**src/rtl/mem_arbiter.sv**
```systemverilog
// mem_arbiter: shares one memory port between the fetch and data requesters, one transaction at a time.
// Define MEM_ARB_ROUND_ROBIN_EN for round-robin on ties; default is fixed data-over-fetch priority.
// Payload layout: memreq = {mode[1:0], addr[31:0], wdata[31:0]}, memresp = data[31:0].
module mem_arbiter (
  input  logic        clk,
  input  logic        rstn,
  input  logic        f_request_enable,
  input  logic [65:0] f_request,
  output logic        f_response_enable,
  output logic [31:0] f_response,
  input  logic        d_request_enable,
  input  logic [65:0] d_request,
  output logic        d_response_enable,
  output logic [31:0] d_response,
  output logic        m_request_enable,
  output logic [65:0] m_request,
  input  logic        m_response_enable,
  input  logic [31:0] m_response,
  output logic        busy
);

  typedef enum logic {IDLE, WAIT} state_t;

  state_t      state, state_nx;
  logic        f_pend, d_pend;
  logic [65:0] f_buf, d_buf;
  logic        owner_d;
  logic        issue, grant_d, complete;
  logic        f_inflight, d_inflight;
`ifdef MEM_ARB_ROUND_ROBIN_EN
  logic        rr_pref_d;
`endif

  always_ff @(posedge clk) begin
    if (!rstn) state <= IDLE;
    else       state <= state_nx;
  end

  always_comb begin
    state_nx = state;
    issue    = 1'b0;
    grant_d  = 1'b0;
    complete = 1'b0;
    case (state)
      IDLE: begin
        if (f_pend || d_pend) begin
          issue = 1'b1;
`ifdef MEM_ARB_ROUND_ROBIN_EN
          grant_d = d_pend && (!f_pend || rr_pref_d);
`else
          grant_d = d_pend;
`endif
          state_nx = WAIT;
        end
      end
      WAIT: begin
        if (m_response_enable) begin
          complete = 1'b1;
          state_nx = IDLE;
        end
      end
      default: state_nx = IDLE;
    endcase
  end

  always_comb begin
    f_inflight = (state == WAIT) && !owner_d;
    d_inflight = (state == WAIT) && owner_d;
    busy       = (state != IDLE) || f_pend || d_pend;
  end

  // A port's pend and its issue are mutually exclusive per cycle, so capture and clear never collide.
  always_ff @(posedge clk) begin
    if (!rstn) begin
      f_pend            <= 1'b0;
      d_pend            <= 1'b0;
      f_buf             <= '0;
      d_buf             <= '0;
      owner_d           <= 1'b0;
      m_request_enable  <= 1'b0;
      m_request         <= '0;
      f_response_enable <= 1'b0;
      f_response        <= '0;
      d_response_enable <= 1'b0;
      d_response        <= '0;
`ifdef MEM_ARB_ROUND_ROBIN_EN
      rr_pref_d         <= 1'b1;
`endif
    end else begin
      m_request_enable  <= 1'b0;
      f_response_enable <= 1'b0;
      d_response_enable <= 1'b0;

      if (issue) begin
        m_request_enable <= 1'b1;
        m_request        <= grant_d ? d_buf : f_buf;
        owner_d          <= grant_d;
`ifdef MEM_ARB_ROUND_ROBIN_EN
        rr_pref_d        <= !grant_d;
`endif
        if (grant_d) d_pend <= 1'b0;
        else         f_pend <= 1'b0;
      end

      if (complete) begin
        if (owner_d) begin
          d_response        <= m_response;
          d_response_enable <= 1'b1;
        end else begin
          f_response        <= m_response;
          f_response_enable <= 1'b1;
        end
      end

      if (f_request_enable && !f_pend && !f_inflight) begin
        f_pend <= 1'b1;
        f_buf  <= f_request;
      end
      if (d_request_enable && !d_pend && !d_inflight) begin
        d_pend <= 1'b1;
        d_buf  <= d_request;
      end
    end
  end

endmodule

```
**config.mk**
```make
export PLATFORM = asap7
export DESIGN_NAME = mem_arbiter
export DESIGN_NICKNAME = d
export VERILOG_FILES = /design/src/rtl/mem_arbiter.sv
export SDC_FILE = /design/constraint.sdc
export NUM_CORES = 1
export LEC_CHECK = 0
export ABC_CLOCK_PERIOD_IN_PS = 230
export BUFFER_PORTS_ARGS = -buffer_cell BUFx2_ASAP7_75t_R
export CORE_MARGIN = 1
export CORE_UTILIZATION = 43
export CORNER = TC
export CTS_CLUSTER_SIZE = 12
export DETAILED_ROUTE_END_ITERATION = 8
export GPL_TIMING_DRIVEN = 0
export PLACE_DENSITY = 0.71
export SLEW_MARGIN = 20
export SYNTH_ARGS = -nofsm -noshare
export SYNTH_HDL_FRONTEND = slang
export SYNTH_SLANG_ARGS = --single-unit
```
**constraint.sdc**
```tcl
# times in ps, capacitances in fF
create_clock -name clk -period 230 [get_ports clk]
set_input_delay 11.5 -clock clk [delete_from_list [all_inputs] [get_ports clk]]
set_output_delay 11.5 -clock clk [all_outputs]
set_load 5 [all_outputs]
```
==> results.md, run 1 <==
- XOR/XNOR Fraction of Synth Area: 0%
- Slew @ Worst Pin: 59.7 ps
- Crit Path Category: flop to flop
- Clk sinks: 269
- CP Capture Type: flop
- First-pass GRT wire length: 7.51 mm
- Vias in the first global route: 14.4k
- IO Count: 303
- Area Overhead vs Synth: 50.7%
- Register area share after synthesis: between 40% and 50%
- Root buf cell: BUFx4
- Clk_skew: 6.61 ps
- Sequential Power Share: 41.6%
- CTS max path bufs: 3
- Ys Warns: 1
- Nets: 2398
- Fin crit share: 108%
- Post-DRT Antenna Nets: 0
- Hold Vio Cnt, Final: 0
- Sw Ratio: 28.2%
- Total CTS buffers: 34
- Slowest cell delay on critical path: ~57 ps
- Top delay family on crit path: buffers and inverters
- CP Launch Type: flop
- First-pass iteration count of the detailed router: 4
- Crit path DAT: 336 ps
- Status: finished, violations left
- Final Core Density: 66.0%
- # setup viols final: 166
- Top cell type's share of synthesized area: 45.5%
- Critical Path Slowest Stage Cell: DFFHQNx1
- Adder-cell share of the synthesized area: 0%
- Initial drt markers: 288
- Setup WS post-layout: -17.5 ps
- Clk pwr share: 28.3%
- Fin crit period: 248 ps
- Wire per inst: 2.37 um
- Overall Global Routing Usage: 12.1%
- Logic pwr share: about 30%
- Via count: between 15k and 20k
- ANT cells: 0
- Site row count: 73
- Hpwl dp: 3.44 mm
- Power Dens Cells: 14800 nW/um^2
- Simple-gate share of the synthesized area: 11.0%
- CP most frequent cell: OA211x2
- Largest net degree at the start of global routing: 12
- Lkg Pwr: between 200 and 250 nW
- P_int: 2.77 mW
- Gate Count Post-Synth: 1286
- Worst-path clk slew: 15 ps
- Fillcell total: 1583
- Cell taking the most area after synthesis: DFFHQNx1
- Die X: approximately 22 um
- Avg Cell Area, Syn: 0.134 um^2
- Global route overflow: 0
- DIE AREA: 485 um^2
- Worst reg-to-reg setup slack: -18 ps
- H-tree lvl count: 2
- Syn Nets: 1455
- Post-Route WL: 5.66 mm
- Main combinational cell family by area after synthesis: compound AO/OA/AOI/OAI gates
- Core footprint: around 390 um^2
- Port Buffer Count: 302
- Compound-Gate Fraction of Synth Area: a little under a third
- Crit-path cells: BUFx3 -> OA211x2 -> BUFx6f -> BUFx12f -> OR2x2 -> OA211x2
- DR vias/cell: 7.05
- Netlist cell types: 19
- DRC viols: 0
- Worst Path Max Fanout: 10
- TritonCTS clock tree: done
- Mapped cell area: between 150 and 200 um^2
- Initial Util: 43.8%
- Violated checks: setup timing
- HP Class: input pin to flop
- CP Data Required Time: 319 ps
- Clock insertion delay at the later pin of the skew report: between 90 and 100 ps
- Switching power: 1.09 mW
- Fmax: 4.04 GHz
- Gpl congestion: 0.573
- Synthesized flop and latch total: 269
- Max VDD drop: 5.35 mV
- Relative slew margins: 81.3%
- Max cap viols: 0
- Ratio of cells with drive above 1 in the final layout: 64.4%
- Top cells by area, synth: DFFHQNx1 45%, OA211x2 14%, AO211x2 8.9%
- CP bufs+invs: 3
- RSZ-0062 raised after global routing: yes
- Final Max Slew Viols: 0
- Placement Setup Slack: -39.6 ps
- Die height: 22.0 um
## final timing paths
check	startpoint	to	cells after the start
worst max-delay path	state$_SDFF_PN0_	d_buf[37]$_SDFFE_PN0P_	6
worst min register to register	m_request[65]$_SDFFE_PN0P_	m_request[65]$_SDFFE_PN0P_	2
worst max register to register	state$_SDFF_PN0_	d_buf[37]$_SDFFE_PN0P_	6
worst min-delay path	f_request_enable	f_buf[1]$_SDFFE_PN0P_	5
## sequential cells by signal (all words and copies together), names as in the netlist
| signal | flops |
|---|---|
| f_response_enable | 1 |
| d_buf | 66 |
| f_response | 32 |
| state | 1 |
| f_pend | 1 |
| m_request_enable | 1 |
| d_response_enable | 1 |
| d_response | 32 |
| f_buf | 66 |
| m_request | 66 |
| d_pend | 1 |
| owner_d | 1 |
## cells by family after synthesis
logic type / after synthesis
and+or+nand+nor: 206
AOI/OAI and AO/OA: 405
DFF: 269
buffers and inverters: 406
## cell type report
class	instances	area [um^2]	area share, %
Buffer	136	16.5	6.33
Clock buffer	52	7.39	2.84
Clock inverter	2	0.146	0.0561
Inverter	270	11.9	4.57
Multi-Input combinational cell	611	72.2	27.8
Sequential cell	269	78.4	30.2
Tap cell	146	4.26	1.64
Timing Repair Buffer	907	69.2	26.6
## power groups by stage
stage / sequential, mW / clock [mW] / combinational, mW
after floorplan: 1.64 / 0 / 0.632
after global placement: 1.65 / 0 / 0.822
after CTS: 1.60 / 1.09 / 1.01
after detailed placement: 1.65 / 0 / 0.829
after global routing: 1.61 / 1.14 / 1.20
final: 1.60 / 1.09 / 1.16
## cell usage after synthesis
library cell	count
AND2x2	4
AND3x1	2
AO211x2	66
AO21x1	67
AO32x1	66
BUFx2	121
BUFx3	10
BUFx4f	1
BUFx6f	4
DFFHQNx1	269
INVx1	269
INVx3	1
NAND2x1	3
NOR2x1	1
OA211x2	200
OA21x2	6
OR2x2	66
OR3x1	66
OR4x1	64
## cell usage in the layout, fill, tap and decap left out, drive strengths merged, types with 6 or more instances in the layout
cell    instances
AO32           66
OR3            66
BUF          1095
OR2            66
DFFHQN        269
OR4            64
OA21            6
AO211          66
INV           272
AO21           67
OA211         200
## stage by stage
| step | area, um^2 | cells | setup TNS [ps] | total power [mW] | hold slack, ps |
|---|---|---|---|---|---|
| after floorplan | 173 | 1286 | -252 | 2.27 | 30.9 |
| after global placement | 199 | 1734 | -5339 | 2.47 | 47.3 |
| after detailed placement | 199 | 1734 | -5604 | 2.47 | 47.4 |
| after CTS | 239 | 2170 | -1320 | 3.70 | -24.8 |
| after global routing | 260 | 2393 | -1810 | 3.94 | 3.87 |
| final | 260 | 2393 | -1041 | 3.86 | 10.3 |
## metal layers
metal | up-vias | routed length (um) | GRT usage, %
M2 | 8930 | 1850 | 26.2
M6 | 0 | 0 | 0
M4 | 233 | 765 | 5.35
M1 | 6353 | - | -
M7 | - | 0 | 0
M5 | 2 | 214 | 2.94
M3 | 1363 | 2830 | 24.5
## timing repair
action,4_1_cts,5_1_grt
endpoints found under the setup margin,246,255
pin swaps,11,58
hold endpoints to repair,228,136
gates cloned,7,17
setup buffers,13,6
hold buffers,362,200
resized for setup,139,110
## worst register-to-register path: cells and delay by family, from the launching register on
family / cells / stage delay [ps]
DFF: 1 / 57
and+or+nand+nor: 1 / 24
buffers and inverters: 3 / 84
AOI/OAI and AO/OA: 2 / 77
(Power assumes the default switching activity.)
==> inputs of run 2 (changes only) <==
==> constraint.sdc (replaced) <==
# times in ps, capacitances in fF
create_clock -name clk -period 230 [get_ports clk]
set_input_delay 34.5 -clock clk [delete_from_list [all_inputs] [get_ports clk]]
set_output_delay 34.5 -clock clk [all_outputs]
set_load 5 [all_outputs]
==> run 2 against run 1 <==
Compared with the run above: the flow still finishes with violations (setup timing); final cell count is 11% lower; largest power group unchanged; non-clock buffer count is 252 lower; sequential share of layout area is 2.7 points higher.
==> results.md, run 2 (synthesis gave the netlist of run 1 again) <==
- Clock insertion delay at the later pin of the skew report: 97 ps (about the same)
- DR vias/cell: 7.17 (was 7.05)
- Setup TNS Final: -2200 ps (was -1041 ps)
- Most common cell after layout, fill and taps aside: BUFx2 (unchanged)
- RSZ-0062 raised after global routing: yes (unchanged)
- Core footprint: 394 um^2 (unchanged)
- # setup viols final: 172 (was 166)
- Sequential Power Share: 43.1% (was 41.6%)
- Slowest cell delay on critical path: 52 ps (was 57 ps)
- Lkg Pwr: 223 nW (was 246 nW)
- First-pass iteration count of the detailed router: 4 (unchanged)
- IO Count: 303 (unchanged)
- Crit Path Category: flop to flop (unchanged)
- Violated checks: setup timing (unchanged)
- Clk sinks: 269 (unchanged)
- Die height: 22.0 um (unchanged)
- Site row count: 73 (unchanged)
- P_int: 2.68 mW (was 2.77 mW)
- Worst-path clk slew: 14 ps (was 15 ps)
- Global route overflow: 0 (unchanged)
- Fillcell total: 1771 (was 1583)
- Total CTS buffers: 34 (unchanged)
- H-tree lvl count: 2 (unchanged)
- Multi-input gate area: 72.2 um^2 (unchanged)
- Final Max Slew Viols: 0 (unchanged)
- Post-DRT Antenna Nets: 0 (unchanged)
- Nets: 2146 (was 2398)
- CP Capture Type: flop (unchanged)
- TritonCTS clock tree: done (unchanged)
- Status: finished, violations left (unchanged)
- Die X: 22.0 um (unchanged)
- Crit-path cells: BUFx6f -> INVx1 -> OA211x2 -> BUFx3 -> BUFx3 -> AO32x1 (was BUFx3 -> OA211x2 -> BUFx6f -> BUFx12f -> OR2x2 -> OA211x2)
- Worst Path Max Fanout: 10 (unchanged)
- Initial drt markers: 212 (was 288)
- Via count: 15.4k (was 16.9k)
- Fin crit period: 265 ps (was 248 ps)
- Top delay family on crit path: buffers and inverters (unchanged)
- Switching power: 1.04 mW (was 1.09 mW)
- Setup WS post-layout: -34.7 ps (was -17.5 ps)
- Clk pwr share: 29.2% (was 28.3%)
- Hold Vio Cnt, Final: 0 (unchanged)
- CP Launch Type: flop (unchanged)
- First-pass GRT wire length: 7.33 mm (was 7.51 mm)
- Max cap viols: 0 (unchanged)
- Area Overhead vs Synth: 38.4% (was 50.7%)
- DIE AREA: 485 um^2 (unchanged)
- Vias in the first global route: 13.9k (was 14.4k)
- Largest net degree at the start of global routing: 12 (unchanged)
- Hpwl dp: 3.44 mm (unchanged)
- Overall Global Routing Usage: 11.9% (was 12.1%)
- CP bufs+invs: 4 (was 3)
- Relative slew margins: 81.5% (was 81.3%)
- HP Class: input pin to flop (unchanged)
- Most frequent cells in the layout: 660 x BUFx2, 269 x DFFHQNx1, 268 x INVx1 (was 925 x BUFx2, 269 x DFFHQNx1, 267 x INVx1)
- Critical Path Slowest Stage Cell: DFFHQNx1 (unchanged)
- Gpl congestion: 0.573 (unchanged)
- Sw Ratio: 27.9% (was 28.2%)
- Post-Route WL: 5.04 mm (was 5.66 mm)
- Clk_skew: 7.18 ps (was 6.61 ps)
- Slew @ Worst Pin: 59.3 ps (was 59.7 ps)
- Logic pwr share: 27.7% (was 30.1%)
- CP most frequent cell: BUFx3 (was OA211x2)
- Fin area: 239 um^2 (was 260 um^2)
- Power Dens Cells: 15600 nW/um^2 (was 14800 nW/um^2)
- Wire per inst: 2.35 um (was 2.37 um)
- Register area: 78.4 um^2 (unchanged)
- Fin crit share: 115% (was 108%)
- Fmax: 3.78 GHz (was 4.04 GHz)
- Largest regs: d_buf x66, f_buf x66, m_request x66 (unchanged)
- ANT cells: 0 (unchanged)
- DRC viols: 0 (unchanged)
- Ratio of cells with drive above 1 in the final layout: 59.8% (was 64.4%)
- Port Buffer Count: 302 (unchanged)
- Placed Area: 199 um^2 (unchanged)
- Root buf cell: BUFx4 (unchanged)
- Worst reg-to-reg setup slack: -35 ps (was -18 ps)
- CTS max path bufs: 3 (unchanged)
- Max VDD drop: 5.07 mV (was 5.35 mV)
- Initial Util: 43.8% (unchanged)
- Crit path DAT: 346 ps (was 336 ps)
- CP Data Required Time: 311 ps (was 319 ps)
[run 2: cell count changes in the layout (fill, tap and decap cells not counted), sizes merged]
cell,change
BUF,-252
[run 2: repair_timing]
action                                 4_1_cts  5_1_grt
pin swaps                                    4       12
hold buffers                               257       58
setup buffers                               17        8
resized for setup                          127       84
gates cloned                                 9        5
endpoints found under the hold margin      199       64
setup endpoints to repair                  255      382
[run 2: worst reg2reg max path, stage by stage, from the launching register on]
cell	delay [ps]
DFFHQNx1	52
BUFx6f	23
INVx1	31
OA211x2	49
BUFx3	34
BUFx3	32
AO32x1	30
[run 2: power groups by stage]
| stage | Sequential [mW] | Clock (mW) | Combinational, mW |
|---|---|---|---|
| after floorplan | 1.64 | 0 | 0.632 |
| final | 1.60 | 1.09 | 1.03 |
| after detailed placement | 1.65 | 0 | 0.829 |
| after global placement | 1.65 | 0 | 0.822 |
| after global routing | 1.61 | 1.13 | 1.07 |
| after CTS | 1.60 | 1.09 | 0.975 |
[run 2: area by class of cell]
cell class              count  area share, %
clock buffers              52           3.10
multi-input cells         611           30.2
plain buffers             135           5.90
repair buffers            656           21.1
flip-flops and latches    269           32.9
well taps                 146           1.78
inverters                 270           4.97
clock inverters             2         0.0611
[run 2: metrics by stage]
stage	hold slack (ps)	utilization (%)	cells	power, mW	worst slack (ps)
6_report	7.10	60.6	2141	3.72	-34.7
5_1_grt	0.0609	60.6	2141	3.81	-43.8
4_1_cts	0.202	58.7	2071	3.67	-37.2
3_5_place_dp	63.5	50.5	1734	2.47	-39.6
3_3_place_gp	63.2	50.5	1734	2.47	-39.3
2_1_floorplan	53.9	-	1286	2.27	-6.31
[run 2: final timing paths]
check	startpoint	to	cells after the start
max	d_pend$_SDFFE_PN0P_	m_request[51]$_SDFFE_PN0P_	6
min	m_response[7]	d_response[7]$_SDFFE_PN0P_	4
max reg2reg	d_pend$_SDFFE_PN0P_	m_request[51]$_SDFFE_PN0P_	6
min reg2reg	m_request[13]$_SDFFE_PN0P_	m_request[13]$_SDFFE_PN0P_	2
[run 2: routing by layer]
metal | wire, um | vias up | track usage, %
M1 | - | 5849 | -
M2 | 1750 | 8141 | 26.2
M3 | 2380 | 1160 | 23.5
M4 | 705 | 202 | 5.24
M5 | 205 | 4 | 3.28
M6 | 2 | 0 | 0
M7 | 0 | - | 0
==> inputs of run 3 (changes only) <==
==> constraint.sdc (replaced) <==
# times in ps, capacitances in fF
create_clock -name clk -period 230 [get_ports clk]
set_input_delay 34.5 -clock clk [delete_from_list [all_inputs] [get_ports clk]]
set_output_delay 34.5 -clock clk [all_outputs]
set_load 10 [all_outputs]
==> run 3 against run 2 <==
Compared with the run above: the flow still finishes with violations (setup timing); final cell count is 1.3% higher; combinational power is 16% higher; routed wire length is 4.5% higher; highest routed layer is now M5; maximum frequency is 1.1% lower; power is 7.9% higher; register-to-register slack worse by 3 ps; clock skew hardly changed; worst setup slack worse by 3.0 ps; critical path depth is 1 higher; sequential share of layout area is 1.4 points lower; worst hold slack worse by 1.5 ps.
==> results.md, run 3 (synthesis gave the netlist of run 1 again) <==
- H-tree lvl count: 2 (unchanged)
- Power Dens Cells: 16100 nW/um^2 (was 15600 nW/um^2)
- # setup viols final: 198 (was 172)
- Most common cell after layout, fill and taps aside: BUFx2 (unchanged)
- Slew @ Worst Pin: 58.1 ps (was 59.3 ps)
- Status: finished, violations left (unchanged)
- Register area: 78.4 um^2 (unchanged)
- Initial Util: 43.8% (unchanged)
- CP Launch Type: flop (unchanged)
- Clock insertion delay at the later pin of the skew report: 98 ps (was 97 ps)
- Ratio of cells with drive above 1 in the final layout: 61.9% (was 59.8%)
- HP Class: input pin to flop (unchanged)
- Via count: 15.4k (about the same)
- Reg-to-Reg Start: d_pend$_SDFFE_PN0P_ (unchanged)
- Fin crit period: 268 ps (was 265 ps)
- Lkg Pwr: 253 nW (was 223 nW)
- Clk sinks: 269 (unchanged)
- Fin area: 250 um^2 (was 239 um^2)
- Hold_sp: f_request[56] (was m_response[7])
- Finished Layout Cells: 2169 (was 2141)
- CP Capture Type: flop (unchanged)
- Worst Path Max Fanout: 6 (was 10)
- Crit Path Category: flop to flop (unchanged)
- Port Buffer Count: 302 (unchanged)
- Area Overhead vs Synth: 44.7% (was 38.4%)
- First-pass iteration count of the detailed router: 5 (was 4)
- Initial drt markers: 419 (was 212)
- Most frequent cells in the layout: 599 x BUFx2, 269 x DFFHQNx1, 237 x INVx1 (was 660 x BUFx2, 269 x DFFHQNx1, 268 x INVx1)
- Hold Vio Cnt, Final: 0 (unchanged)
- DIE AREA: 485 um^2 (unchanged)
- Largest net degree at the start of global routing: 12 (unchanged)
- Die X: 22.0 um (unchanged)
- Worst r2r dst: d_buf[52]$_SDFFE_PN0P_ (was m_request[51]$_SDFFE_PN0P_)
- Setup WS post-layout: -37.7 ps (was -34.7 ps)
- Largest regs: d_buf x66, f_buf x66, m_request x66 (unchanged)
- Worst reg2reg path depth: 7 (was 6)
- Clk_skew: 7.18 ps (about the same)
- Overall Global Routing Usage: 12.4% (was 11.9%)
- Hpwl dp: 3.42 mm (was 3.44 mm)
- Global route overflow: 0 (unchanged)
- Worst Hold Path Cells: 4 (unchanged)
- Placed Area: 199 um^2 (about the same)
- DRC viols: 0 (unchanged)
- Placed insts: 1734 (unchanged)
- Violated checks: setup timing (unchanged)
- Max cap viols: 0 (unchanged)
- Max VDD drop: 6.23 mV (was 5.07 mV)
- Hold endpoint: f_buf[56]$_SDFFE_PN0P_ (was d_response[7]$_SDFFE_PN0P_)
- Core footprint: 394 um^2 (unchanged)
- Post-DRT Antenna Nets: 0 (unchanged)
- Fillcell total: 1708 (was 1771)
- IO Count: 303 (unchanged)
- RSZ-0062 raised after global routing: yes (unchanged)
- Power Total: 4.01 mW (was 3.72 mW)
- Site row count: 73 (unchanged)
- CTS max path bufs: 3 (unchanged)
- Gpl congestion: 0.570 (was 0.573)
- Multi-input gate area: 72.0 um^2 (was 72.2 um^2)
- DR vias/cell: 7.09 (was 7.17)
- Final Max Slew Viols: 0 (unchanged)
- Worst reg-to-reg setup slack: -38 ps (was -35 ps)
- Fin crit share: 116% (was 115%)
- Total CTS buffers: 35 (was 34)
- ANT cells: 0 (unchanged)
- Fmax: 3.73 GHz (was 3.78 GHz)
- Nets: 2170 (was 2146)
- Crit path DAT: 358 ps (was 346 ps)
- TritonCTS clock tree: done (unchanged)
- Post-Route WL: 5.27 mm (was 5.04 mm)
- CP Data Required Time: 321 ps (was 311 ps)
- Root buf cell: BUFx4 (unchanged)
- Die height: 22.0 um (unchanged)
- Worst-path clk slew: 16 ps (was 14 ps)
- First-pass GRT wire length: 7.63 mm (was 7.33 mm)
- Vias in the first global route: 14.2k (was 13.9k)
- Wire per inst: 2.43 um (was 2.35 um)
- Relative slew margins: 81.9% (was 81.5%)
-- run 3: cell count changes in the layout (fill, tap and decap cells not counted), moves of 4 or more --
cell,before,now
BUFx6f,41,161
BUFx12f,12,8
BUFx4f,13,18
BUFx3,81,45
BUFx2,660,599
INVx2,0,31
INVx1,268,237
-- run 3: worst max path at each step --
stage,start,endpoint,slack [ps],depth (start not counted)
6_report,d_pend$_SDFFE_PN0P_,d_buf[52]$_SDFFE_PN0P_,-38,7
5_1_grt,d_pend$_SDFFE_PN0P_,busy,-49,4
4_1_cts,d_pend$_SDFFE_PN0P_,busy,-42,4
3_5_place_dp,state$_SDFF_PN0_,d_buf[49]$_SDFFE_PN0P_,-39,6
3_3_place_gp,d_pend$_SDFFE_PN0P_,m_request[49]$_SDFFE_PN0P_,-37,6
2_1_floorplan,f_pend$_SDFFE_PN0P_,f_buf[56]$_SDFFE_PN0P_,-6,5
-- run 3: cell type report --
type                       count  share of cell area, %
inverter                     270                   4.94
buffer                       135                   5.28
clock inverter                 1                 0.0292
multi-input combinational    611                   28.9
sequential                   269                   31.4
clock buffer                  58                   3.52
timing repair buffer         679                   24.3
tap                          146                   1.71
-- run 3: timing repair --
action                     CTS  global route
hold buffers               296            47
gates resized for setup    509            47
pin swaps                    7             2
setup endpoints to repair  380           374
hold endpoints to repair   200            51
gates cloned                 9             4
setup buffers               12             9
-- run 3: routing by layer --
| metal | track usage, % | routed length (um) |
|---|---|---|
| M7 | 0 | 0 |
| M4 | 5.15 | 719 |
| M5 | 4.06 | 233 |
| M3 | 25.2 | 2560 |
| M2 | 26.2 | 1750 |
| M6 | 0 | 0 |
-- run 3: metrics by stage --
stage | hold slack [ps] | TNS, ps | util [%] | worst slack (ps)
2_1_floorplan | 53.9 | -252 | - | -6.31
3_3_place_gp | 63.1 | -5265 | 50.5 | -36.9
3_5_place_dp | 63.6 | -5538 | 50.5 | -39.3
4_1_cts | 0.00881 | -2032 | 61.9 | -42.2
5_1_grt | -0.501 | -5476 | 63.4 | -49.5
6_report | 5.62 | -3315 | 63.4 | -37.7
-- run 3: report_power, final --
part | switching (mW) | internal, mW | total, mW
Sequential | 0.0364 | 1.57 | 1.61
Combinational | 0.613 | 0.572 | 1.19
Clock | 0.509 | 0.711 | 1.22
-- run 3: critical path, stage by stage, from the launching register on --
cell      delay [ps]
DFFHQNx1          52
BUFx6f            23
BUFx3             19
OA211x2           49
BUFx6f            32
BUFx6f            24
OR2x2             23
OA211x2           35
